**config.mk**
```make
export PLATFORM = asap7
export DESIGN_NAME = wb_arbiter_flat
export DESIGN_NICKNAME = d
export VERILOG_FILES = /design/src/rtl/wb_arbiter_pkg.sv /design/src/rtl/wb_arbiter_if.sv /design/src/rtl/wb_fifo.sv /design/src/rtl/wb_arbiter.sv /design/src/flat_wrapper.sv
export SDC_FILE = /design/constraint.sdc
export NUM_CORES = 1
export LEC_CHECK = 0
export BUFFER_PORTS_ARGS = -buffer_cell BUFx2_ASAP7_75t_R
export CAP_MARGIN = 10
export CORE_MARGIN = 2
export CORE_UTILIZATION = 50
export CORNER = WC
export CTS_BUF_LIST = BUFx16f_ASAP7_75t_R
export DETAILED_ROUTE_END_ITERATION = 16
export HOLD_SLACK_MARGIN = 5.0
export PLACE_DENSITY = 0.75
export SLEW_MARGIN = 25
export SYNTH_ARGS = -nofsm -noshare
export SYNTH_HDL_FRONTEND = slang
export SYNTH_HIERARCHICAL = 1
export SYNTH_MINIMUM_KEEP_SIZE = 0
export SYNTH_SLANG_ARGS = --single-unit
```
**constraint.sdc**
```tcl
# times in ps, capacitances in fF
create_clock -name clk -period 700 [get_ports clk]
set_input_delay 0 -clock clk [delete_from_list [all_inputs] [get_ports clk]]
set_output_delay 0 -clock clk [all_outputs]
set_load 2 [all_outputs]
```
**src/rtl/wb_arbiter_pkg.sv**
```systemverilog
// Shared writeback defines: pipe count/IDs, register index width, buffer depth
// and the register-file write grouping.
package wb_arbiter_pkg;
    localparam int NUM_EXE_PIPES = 4;
    localparam int EXE_PIPE_ID_0 = 0;
    localparam int EXE_PIPE_ID_1 = 1;
    localparam int EXE_PIPE_ID_2 = 2;
    localparam int EXE_PIPE_ID_3 = 3;
    localparam int REG_WIDTH     = 5;
    localparam int XLEN          = 32;
    localparam int WB_FIFO_DEPTH = 2;

    typedef struct packed {
        logic                 wr_en;
        logic [REG_WIDTH-1:0] rd;
        logic [XLEN-1:0]      data;
    } wb_ix_inf_t;
endpackage

```
**src/rtl/wb_arbiter_if.sv**
```systemverilog
// Pipe-to-writeback bus: per-pipe result handshake in, register-file write out.
interface wb_arbiter_if #(
    parameter int NUM_PIPES  = 4,
    parameter int DATA_WIDTH = 32,
    parameter int REG_WIDTH  = 5
);
    logic [NUM_PIPES-1:0]            pipe_valid;
    logic [NUM_PIPES-1:0]            pipe_ready;
    logic [NUM_PIPES-1:0]            pipe_wr_en;
    logic [NUM_PIPES*REG_WIDTH-1:0]  pipe_rd;
    logic [NUM_PIPES*DATA_WIDTH-1:0] pipe_data;
    logic                            wb_wr_en;
    logic [REG_WIDTH-1:0]            wb_rd;
    logic [DATA_WIDTH-1:0]           wb_wr_data;
    logic [NUM_PIPES-1:0]            wb_grant;

    modport slave (
        input  pipe_valid, pipe_wr_en, pipe_rd, pipe_data,
        output pipe_ready, wb_wr_en, wb_rd, wb_wr_data, wb_grant
    );
    modport master (
        output pipe_valid, pipe_wr_en, pipe_rd, pipe_data,
        input  pipe_ready, wb_wr_en, wb_rd, wb_wr_data, wb_grant
    );
endinterface

```
**src/rtl/wb_fifo.sv**
```systemverilog
// Per-pipe writeback buffer. Ready is !full only: a same-cycle pop does not
// open a slot for the push, keeping the ready path free of arbiter logic.
module wb_fifo import wb_arbiter_pkg::*; #(
    parameter int DATA_WIDTH = 32,
    parameter int REG_WIDTH  = wb_arbiter_pkg::REG_WIDTH,
    parameter int DEPTH      = WB_FIFO_DEPTH
) (
    input  logic                  clk,
    input  logic                  rst,
    input  logic                  i_push,
    input  logic                  i_wr_en,
    input  logic [REG_WIDTH-1:0]  i_rd,
    input  logic [DATA_WIDTH-1:0] i_data,
    input  logic                  i_pop,
    output logic                  o_ready,
    output logic                  o_empty,
    output logic                  o_wr_en,
    output logic [REG_WIDTH-1:0]  o_rd,
    output logic [DATA_WIDTH-1:0] o_data
);
    localparam int PTR_W = $clog2(DEPTH);
    localparam int CNT_W = PTR_W + 1;
    localparam int ENT_W = 1 + REG_WIDTH + DATA_WIDTH;

    logic [PTR_W-1:0] r_wptr, r_rptr;
    logic [CNT_W-1:0] r_count;
    logic [ENT_W-1:0] r_mem [DEPTH];
    logic             w_full, w_push, w_pop;

    assign w_full  = (r_count == CNT_W'(DEPTH));
    assign o_empty = (r_count == '0);
    assign o_ready = !w_full;
    assign w_push  = i_push && !w_full;
    assign w_pop   = i_pop && !o_empty;
    assign {o_wr_en, o_rd, o_data} = r_mem[r_rptr];

    // DEPTH is a power of two, so pointer wrap is natural overflow
    always_ff @(posedge clk or posedge rst) begin
        if (rst) begin
            r_wptr  <= '0;
            r_rptr  <= '0;
            r_count <= '0;
        end else begin
            if (w_push) r_wptr <= r_wptr + 1'b1;
            if (w_pop)  r_rptr <= r_rptr + 1'b1;
            case ({w_push, w_pop})
                2'b10:   r_count <= r_count + 1'b1;
                2'b01:   r_count <= r_count - 1'b1;
                default: r_count <= r_count;
            endcase
        end
    end

    always_ff @(posedge clk) begin
        if (w_push) r_mem[r_wptr] <= {i_wr_en, i_rd, i_data};
    end
endmodule

```
**src/rtl/wb_arbiter.sv**
```systemverilog
// Writeback arbiter: buffers each exe pipe's results and retires one per cycle
// into the register file. Fixed priority by default; WB_ARB_RR_EN selects round-robin.
module wb_arbiter import wb_arbiter_pkg::*; #(
    parameter int NUM_PIPES  = NUM_EXE_PIPES,
    parameter int DATA_WIDTH = 32,
    parameter int REG_WIDTH  = wb_arbiter_pkg::REG_WIDTH,
    parameter int FIFO_DEPTH = WB_FIFO_DEPTH
) (
    input logic          clk,
    input logic          rst,
    wb_arbiter_if.slave  bus
);
    localparam int SEL_W = (NUM_PIPES > 1) ? $clog2(NUM_PIPES) : 1;

    logic [NUM_PIPES-1:0]  w_empty;
    logic [NUM_PIPES-1:0]  w_pop;
    logic                  w_head_we   [NUM_PIPES];
    logic [REG_WIDTH-1:0]  w_head_rd   [NUM_PIPES];
    logic [DATA_WIDTH-1:0] w_head_data [NUM_PIPES];
    logic                  w_sel_vld;
    logic [SEL_W-1:0]      w_sel;

    logic                  r_wr_en;
    logic [REG_WIDTH-1:0]  r_rd;
    logic [DATA_WIDTH-1:0] r_data;
    logic [NUM_PIPES-1:0]  r_grant;

    for (genvar i = 0; i < NUM_PIPES; i++) begin : g_pipe
        wb_fifo #(
            .DATA_WIDTH (DATA_WIDTH),
            .REG_WIDTH  (REG_WIDTH),
            .DEPTH      (FIFO_DEPTH)
        ) u_fifo (
            .clk     (clk),
            .rst     (rst),
            .i_push  (bus.pipe_valid[i]),
            .i_wr_en (bus.pipe_wr_en[i]),
            .i_rd    (bus.pipe_rd[i*REG_WIDTH +: REG_WIDTH]),
            .i_data  (bus.pipe_data[i*DATA_WIDTH +: DATA_WIDTH]),
            .i_pop   (w_pop[i]),
            .o_ready (bus.pipe_ready[i]),
            .o_empty (w_empty[i]),
            .o_wr_en (w_head_we[i]),
            .o_rd    (w_head_rd[i]),
            .o_data  (w_head_data[i])
        );
        assign w_pop[i] = w_sel_vld && (w_sel == SEL_W'(i));
    end

`ifdef WB_ARB_RR_EN
    logic [SEL_W-1:0] r_rr_ptr;
    logic [SEL_W-1:0] w_cand;

    // Search begins one past the last granted pipe
    always_comb begin
        w_sel_vld = 1'b0;
        w_sel     = '0;
        w_cand    = '0;
        for (int k = 1; k <= NUM_PIPES; k++) begin
            w_cand = SEL_W'((int'(r_rr_ptr) + k) % NUM_PIPES);
            if (!w_sel_vld && !w_empty[w_cand]) begin
                w_sel_vld = 1'b1;
                w_sel     = w_cand;
            end
        end
    end

    always_ff @(posedge clk or posedge rst) begin
        if (rst)            r_rr_ptr <= SEL_W'(NUM_PIPES - 1);
        else if (w_sel_vld) r_rr_ptr <= w_sel;
    end
`else
    // Descending scan so the lowest non-empty index is the final assignment
    always_comb begin
        w_sel_vld = 1'b0;
        w_sel     = '0;
        for (int i = NUM_PIPES - 1; i >= 0; i--) begin
            if (!w_empty[i]) begin
                w_sel_vld = 1'b1;
                w_sel     = SEL_W'(i);
            end
        end
    end
`endif

    always_ff @(posedge clk or posedge rst) begin
        if (rst) begin
            r_wr_en <= 1'b0;
            r_rd    <= '0;
            r_data  <= '0;
            r_grant <= '0;
        end else begin
            r_grant <= w_pop;
            if (w_sel_vld) begin
                r_wr_en <= w_head_we[w_sel] && (w_head_rd[w_sel] != '0);
                r_rd    <= w_head_rd[w_sel];
                r_data  <= w_head_data[w_sel];
            end else begin
                r_wr_en <= 1'b0;
            end
        end
    end

    assign bus.wb_wr_en   = r_wr_en;
    assign bus.wb_rd      = r_rd;
    assign bus.wb_wr_data = r_data;
    assign bus.wb_grant   = r_grant;
endmodule

```
**src/flat_wrapper.sv**
```systemverilog
// flat-port wrapper written by rule: the top's interface ports become plain ports
module wb_arbiter_flat import wb_arbiter_pkg::*;
#(
    parameter int NUM_PIPES  = NUM_EXE_PIPES,
    parameter int DATA_WIDTH = 32,
    parameter int REG_WIDTH  = wb_arbiter_pkg::REG_WIDTH,
    parameter int FIFO_DEPTH = WB_FIFO_DEPTH
)
  (clk, rst, bus_pipe_valid, bus_pipe_wr_en, bus_pipe_rd, bus_pipe_data, bus_pipe_ready, bus_wb_wr_en, bus_wb_rd, bus_wb_wr_data, bus_wb_grant);
  wb_arbiter_if #(.NUM_PIPES(NUM_PIPES), .DATA_WIDTH(DATA_WIDTH), .REG_WIDTH(REG_WIDTH)) bus_i ();
  input logic clk;
  input logic rst;
  input wire logic [$bits(bus_i.pipe_valid)-1:0] bus_pipe_valid;
  input wire logic [$bits(bus_i.pipe_wr_en)-1:0] bus_pipe_wr_en;
  input wire logic [$bits(bus_i.pipe_rd)-1:0] bus_pipe_rd;
  input wire logic [$bits(bus_i.pipe_data)-1:0] bus_pipe_data;
  output wire logic [$bits(bus_i.pipe_ready)-1:0] bus_pipe_ready;
  output wire logic [$bits(bus_i.wb_wr_en)-1:0] bus_wb_wr_en;
  output wire logic [$bits(bus_i.wb_rd)-1:0] bus_wb_rd;
  output wire logic [$bits(bus_i.wb_wr_data)-1:0] bus_wb_wr_data;
  output wire logic [$bits(bus_i.wb_grant)-1:0] bus_wb_grant;
  assign bus_i.pipe_valid = bus_pipe_valid;
  assign bus_i.pipe_wr_en = bus_pipe_wr_en;
  assign bus_i.pipe_rd = bus_pipe_rd;
  assign bus_i.pipe_data = bus_pipe_data;
  assign bus_pipe_ready = bus_i.pipe_ready;
  assign bus_wb_wr_en = bus_i.wb_wr_en;
  assign bus_wb_rd = bus_i.wb_rd;
  assign bus_wb_wr_data = bus_i.wb_wr_data;
  assign bus_wb_grant = bus_i.wb_grant;
  wb_arbiter #(.NUM_PIPES(NUM_PIPES), .DATA_WIDTH(DATA_WIDTH), .REG_WIDTH(REG_WIDTH), .FIFO_DEPTH(FIFO_DEPTH)) u_core (.clk(clk), .rst(rst), .bus(bus_i));
endmodule
```
### Yosys cells after proc, flatten, opt, wreduce, memory -nomap -nowiden

Memories as Yosys holds them, arrays and structs flattened.
Index checks and enable logic that the tools add are counted.

* register bits after elaboration: 58
* memories: 4
* RAM bits: 304
* word-level logic and storage cells: 114
* output and inout port bits: 46
* input port bits: 158

* reduce and logical (&&, ||, !) cells: 31
* $add $sub $neg: 16
* bitwise gates (word level): 1
* eq/ne operators: 15
* mux-type cells: 30
* $lt $le $gt $ge: 1

Memory list
* u_core.g_pipe[0].u_fifo.r_mem: words 2, width 38, read ports 1, clocked after memory_dff 0, wr ports 1, line wb_fifo.sv:27 `logic [ENT_W-1:0] r_mem [DEPTH];`
* u_core.g_pipe[1].u_fifo.r_mem: words 2, width 38, read ports 1, clocked after memory_dff 0, wr ports 1, line wb_fifo.sv:27
* u_core.g_pipe[2].u_fifo.r_mem: words 2, width 38, read ports 1, clocked after memory_dff 0, wr ports 1, line wb_fifo.sv:27
* u_core.g_pipe[3].u_fifo.r_mem: words 2, width 38, read ports 1, clocked after memory_dff 0, wr ports 1, line wb_fifo.sv:27

Operators by type and width (count)
* binary-select mux 32 bit (select 2 bit): 1
* 2-to-1 mux 32 bit: 2
* equality test 2 bit, second input constant: 10
* case mux 2 bit (2 select lines): 4
* 2-to-1 mux 1 bit: 15
* logical AND 1 bit: 13
* binary-select mux 5 bit (select 2 bit): 1
* equality test 2 x 1 -> 1 bit, second input constant: 5
* logical NOT 2 bit: 5
* 2-to-1 mux 5 bit: 2
* adder 1 bit, second input constant: 8
* adder 2 x 1 -> 2 bit, second input constant: 4
* logical NOT 1 bit: 8
* 2-to-1 mux 2 bit: 4
* nonzero test 2 bit: 4
* subtractor 2 x 1 -> 2 bit, second input constant: 4
* nonzero test 5 bit: 1
* greater-or-equal comparator 3 bit, second input constant: 1
* NOT 2 -> 3 bit: 1
* binary-select mux 1 bit (select 2 bit): 1

### Logic depth before layout (Yosys ltp)

* depth after elaboration: 12
* depth in mapped cells: 10
* mapped depth without buffers: 7

### Modules after synthesis

The synthesis kept the hierarchy.

Modules (own cells, without submodules)
* wb_fifo: seq. area each 23.678 µm², times used 4, cells each 398, area each 51.642 µm²
* wb_arbiter: seq. area each 15.921 µm², times used 1, cells each 369, area each 44.425 µm²

### Worst setup path after synthesis

Ideal clock, no wire load.

* kind: register -> register
* start: register u_core.g_pipe[0].u_fifo.r_count[0]
* end: register u_core.g_pipe[1].u_fifo.r_count[0]
* cell stages (with the launch flop): 10
* clock period less this slack: 495.6 ps
* setup time: 35.0 ps
* arrival time: 460.6 ps
* buffers on the path: 2
* data required time: 665.0 ps
* path slack: 204.4 ps
* cell sequence: DFFASRHQNx1 > AND2x2 > BUFx2 > INVx1 > BUFx2 > NOR2x1 > OR3x1 > INVx1 > AO21x1 > AO21x1

* cells in the longest elaborated chain, start to end: 7
* elaborated cells on any way between the ends: 10
* classes of those cells: eq/ne (3); mux (3); reduce/logical (4)

RTL lines
* from (decl): line wb_fifo.sv:26 `logic [CNT_W-1:0] r_count;`
* from (signal assigned): line wb_fifo.sv:47 `2'b10: r_count <= r_count + 1'b1;`
* from (signal assigned): line wb_fifo.sv:48 `2'b01: r_count <= r_count - 1'b1;`
* from (signal assigned): line wb_fifo.sv:49 `default: r_count <= r_count;`
* logical NOT 2 bit *: line wb_fifo.sv:31 `assign o_empty = (r_count == '0);`
* via u_core.w_empty[0]: line wb_arbiter.sv:15 `logic [NUM_PIPES-1:0] w_empty;`
* 2-to-1 mux 2 bit: line wb_arbiter.sv:78 `if (!w_empty[i]) begin`
* equality test 2 x 1 -> 1 bit: line wb_arbiter.sv:47 `assign w_pop[i] = w_sel_vld && (w_sel == SEL_W'(i));`
* logical AND 1 bit *: line wb_arbiter.sv:47
* via u_core.w_pop[1]: line wb_arbiter.sv:16 `logic [NUM_PIPES-1:0] w_pop;`
* logical AND 1 bit *: line wb_fifo.sv:34 `assign w_pop = i_pop && !o_empty;`
* equality test 2 x 1 -> 1 bit or equality test 2 bit (tied branches): line wb_fifo.sv:46 `case ({w_push, w_pop})`
* case mux 2 bit (2 select lines) or nonzero test 2 bit (tied branches)
* to (signal assigned): line wb_fifo.sv:47
* to (signal assigned): line wb_fifo.sv:48
* to (signal assigned): line wb_fifo.sv:49
* to (decl): line wb_fifo.sv:26

The timed path passes the listed nets; every way through them passes the cells marked *.
A chain may end at the register's enable or synchronous reset.

### Worst setup path after layout

* start: register u_core.g_pipe[0].u_fifo.r_count[0]
* end: register u_core.r_wr_en, in the netlist u_core/bus.wb_wr_en

* cells in the longest elaborated chain, start to end: 9
* elaborated cells on any way between the ends: 13
* classes of those cells: mux (9); bitwise (1); reduce/logical (3)

RTL lines
* logical NOT 2 bit *: line wb_fifo.sv:31
* via u_core.w_empty[0]: line wb_arbiter.sv:15
* 2-to-1 mux 2 bit: line wb_arbiter.sv:78
* NOT 2 -> 3 bit (not written as such): line wb_arbiter.sv:95 `r_wr_en <= w_head_we[w_sel] && (w_head_rd[w_sel] != '0);`
* binary-select mux 5 bit (select 2 bit): line wb_arbiter.sv:95
* 2-to-1 mux 5 bit (not written as such) (2 in a row): line wb_arbiter.sv:95
* nonzero test 5 bit: line wb_arbiter.sv:95
* logical AND 1 bit: line wb_arbiter.sv:95
* 2-to-1 mux 1 bit *: line wb_arbiter.sv:94 `if (w_sel_vld) begin`
* to (signal assigned): line wb_arbiter.sv:95
* to (decl): line wb_arbiter.sv:23 `logic r_wr_en;`

The timed path passes the listed nets; every way through them passes the cells marked *. The select of a mux whose other input is x is not followed.

==> metrics.md <==
| Metric | Value |
|---|---|
| Status | `completed` |
| Kind of end point of the critical path | `flop` |
| Minimum clock period after layout | `568 ps` |
| Final TNS setup | `0 ps` |
| Wire length of the first global-routing pass | `approximately 9000 um` |
| Async set-or-reset flop fraction in the synthesized netlist | `0.160` |
| Total length of routed M4 wires | `between 600 and 700 um` |
| Synthesized area per cell | `approximately 0.13 um^2` |
| Leading cell types in the layout, fill and taps excluded | `BUFx2, AO21x1, NOR2x1` |
| H-tree Lvls | `1` |
| Overall overflow remaining after global route | `0` |
| Vias/cell | `6.56` |
| Worst Path Class, Setup | `reg -> reg` |
| Synthesized cell area | `251 um^2` |
| Clock tree from TritonCTS | `done` |
| Total iterations of the first detailed-routing run | `4` |
| Power density of the placed cells | `approximately 10,000 nW/um^2` |
| Post-detail-place hpwl | `4390 um` |
| Final-layout fill cell count | `roughly 2,500` |
| Proportion of power drawn by the clock network | `0.116` |
| Combinational share of power | `0.530` |
| Total Routed Length | `6220 um` |
| Worst hold slack after final layout | `9.19 ps` |
| Number of distinct library cells after synthesis | `27` |
| Sequence of cells on the critical path | `AND2x2 -> AND2x4 -> NAND2x2 -> AO221x1 -> OA21x2 -> OR3x1 -> OA211x2` |
| Final number of hold-violating endpoints | `0` |
| Cell with the largest stage delay on the worst path | `DFFASRHQNx1` |
| Combined global-route utilization of all metal layers | `0.100` |
| Maximum net fanout on the critical path | `between 40 and 50` |
| Skew final | `around 9.7 ps` |
| Part of the cycle the worst path needs | `0.812` |
| Ports placed on the boundary | `204` |
| Clock latency reported for the late side of the worst-skew pair | `103 ps` |
| Data arrival time of the worst path | `roughly 640 ps` |
| GPL Wtd Cong | `approximately 0.60` |
| Clock root buffer | `BUFx16f` |
| Number of remaining DRC errors | `0` |
| NumNets Final | `around 2,900` |
| Die span in y | `between 20 and 30 um` |
| Number of port buffers | `around 200` |
| Reg power frac | `0.354` |
| Clock slew at reported path FFs | `~26 ps` |
| CP max stage delay | `about 120 ps` |
| Most common library cell in the layout ignoring fill and taps | `BUFx2` |
| Sw power | `1110 uW` |
| Register-to-register setup slack | `approximately 130 ps` |
| Number of placement rows | `between 80 and 90` |
| Number of global-route vias before repair | `around 17,000` |
| # resized after CTS | `0` |
| Reg area | `around 110 um^2` |
| Sequential-to-total area share from yosys stat | `0.441` |
| Internal power summed over all cells | `~2100 uW` |
| Worst min path class | `in -> reg` |
| Core Area | `494 um^2` |
| Cell leakage power | `3.47 uW` |
| Largest net degree at the start of global routing | `45` |
| Multi-input combinational cell area | `about 110 um^2` |
| Deepest clock path buffer count | `3` |
| Peak clock frequency supported by timing | `1.76 GHz` |
| Proportion of layout cells with a drive suffix above 1 | `0.463` |
| M3 routed wirelength | `3200 um` |
| Sinks on Clock Net | `362` |
| Routed Antenna Nets | `0` |
| Tightest Pin Transition | `approximately 230 ps` |
| Sw frac | `0.351` |
| Count of routing violations after the opening detailed-route iteration | `just over 600` |
| Die outline area | `around 700 um^2` |
| Diodes inserted | `0` |
| Setup repair after global routing missed its margin | `false` |
| Total CTS buffers | `21` |
| Max-slew violation total from the final report | `0` |
| P&R area growth vs syn | `25.5%` |
| Chip width | `between 20 and 30 um` |
| Count of vias placed by the detailed router | `around 19,000` |
| Synth Register Bits | `between 300 and 400` |
| Relative slew slack | `0.282` |
| VDD IR max | `3.64 mV` |
| Initial core utilization | `0.508` |
| Total of endpoints with negative setup slack in the final report | `0` |
| Final routed wire length divided by cell count | `roughly 2.1 um` |
| Commonest register cell after synthesis | `DFFHQNx1` |
| Critical Path RT | `775 ps` |
| Startpoint Class | `flop` |
| M2 Routed Length | `approximately 2200 um` |
| Mapped Cells | `~2,000` |
| Total of max-cap violations | `0` |
| Yosys Warn Count | `37` |
==> cell usage after synthesis (all sizes together), types with 7 or more instances <==
cell / n / share of area
OR2: 7 / 0.0024
NOR2: 306 / 0.11
AND2: 17 / 0.0062
DFFHQN: 304 / 0.35
BUF: 146 / 0.067
OA211: 9 / 0.0042
DFFASRHQN: 58 / 0.088
AO21: 396 / 0.14
NAND2: 164 / 0.058
INV: 222 / 0.039
AND3: 51 / 0.018
OA21: 251 / 0.10
==> per-stage QoR <==
stage	cells	total power (uW)	setup slack, ps	instance area (um^2)	utilization
2_1_floorplan	2014	2470	204	253	-
5_1_grt	2933	3260	117	315	0.638
4_1_cts	2768	3110	137	302	0.612
6_report	2933	3160	132	315	0.638
3_3_place_gp	2268	2600	143	259	0.525
3_5_place_dp	2270	2620	136	260	0.526
==> kinds of logic (layout without fill, tap and decap cells) <==
group,after synthesis,after routing,synth area share
AOI/OAI and AO/OA,668,668,0.255
other,5,58,0.000871
and+or+nand+nor,550,550,0.192
xor gates and xnor gates,8,8,0.00511
DFF,362,362,0.441
buffers and inverters,368,1123,0.106
==> routing by layer <==
metal	up-vias	part of all wire	GRT usage
M1	7807	-	-
M2	10224	0.35	0.215
M3	1055	0.51	0.214
M4	155	0.10	0.0303
M5	0	0.039	0.0261
M6	0	0	0
M7	-	0	0
==> power groups by stage <==
stage,Clock (uW),Sequential [uW],Combinational (uW)
2_1_floorplan,0,1110,1370
3_5_place_dp,0,1140,1490
3_3_place_gp,0,1130,1470
6_report,367,1120,1680
4_1_cts,368,1120,1620
5_1_grt,382,1130,1750
==> final cells by class <==
cell class	instances	area share
clock buffers	25	0.0255
clock inverters	11	0.00324
inverters	222	0.0311
multi-input cells	1226	0.361
flip-flops and latches	362	0.351
well taps	164	0.0152
tie cells	58	0.00805
repair buffers	865	0.205
==> worst max-delay path, delay by kind of cell, from the launching register on <==
family / cells / cell delay, ps
and+or+nand+nor: 4 / 264
AOI/OAI and AO/OA: 3 / 151
DFF: 1 / 123
==> registers in the layout, indices dropped and copies added (netlist names) <==
| name | cells |
|---|---|
| u_core/bus.wb_grant | 4 |
| u_core/g_pipe.u_fifo/r_count | 8 |
| u_core/g_pipe.u_fifo/r_rptr | 4 |
| u_core/g_pipe.u_fifo/r_mem | 304 |
| u_core/bus.wb_wr_en | 1 |
| u_core/bus.wb_rd | 5 |
| u_core/g_pipe.u_fifo/r_wptr | 4 |
| u_core/bus.wb_wr_data | 32 |
==> timing repair <==
item	in CTS	in global routing
hold buffers	462	159
setup buffers	0	0
endpoints found under the hold margin	340	149
==> worst paths after layout <==
| path | startpoint | end | cells after the start |
|---|---|---|---|
| min in group asynchronous | rst | u_core/g_pipe[3].u_fifo/r_count[1] | 5 |
| worst min-delay path | bus_pipe_valid[0] | u_core/g_pipe[0].u_fifo/r_wptr | 4 |
| worst max-delay path | u_core/g_pipe[0].u_fifo/r_count[0] | u_core/bus.wb_wr_en | 7 |
| max in group asynchronous | rst | u_core/bus.wb_wr_data[29] | 8 |
| worst max register to register | u_core/g_pipe[0].u_fifo/r_count[0] | u_core/bus.wb_wr_en | 7 |
| worst min register to register | u_core/g_pipe[1].u_fifo/r_mem[1][7] | u_core/g_pipe[1].u_fifo/r_mem[1][7] | 2 |
(Power assumes the default switching activity.)
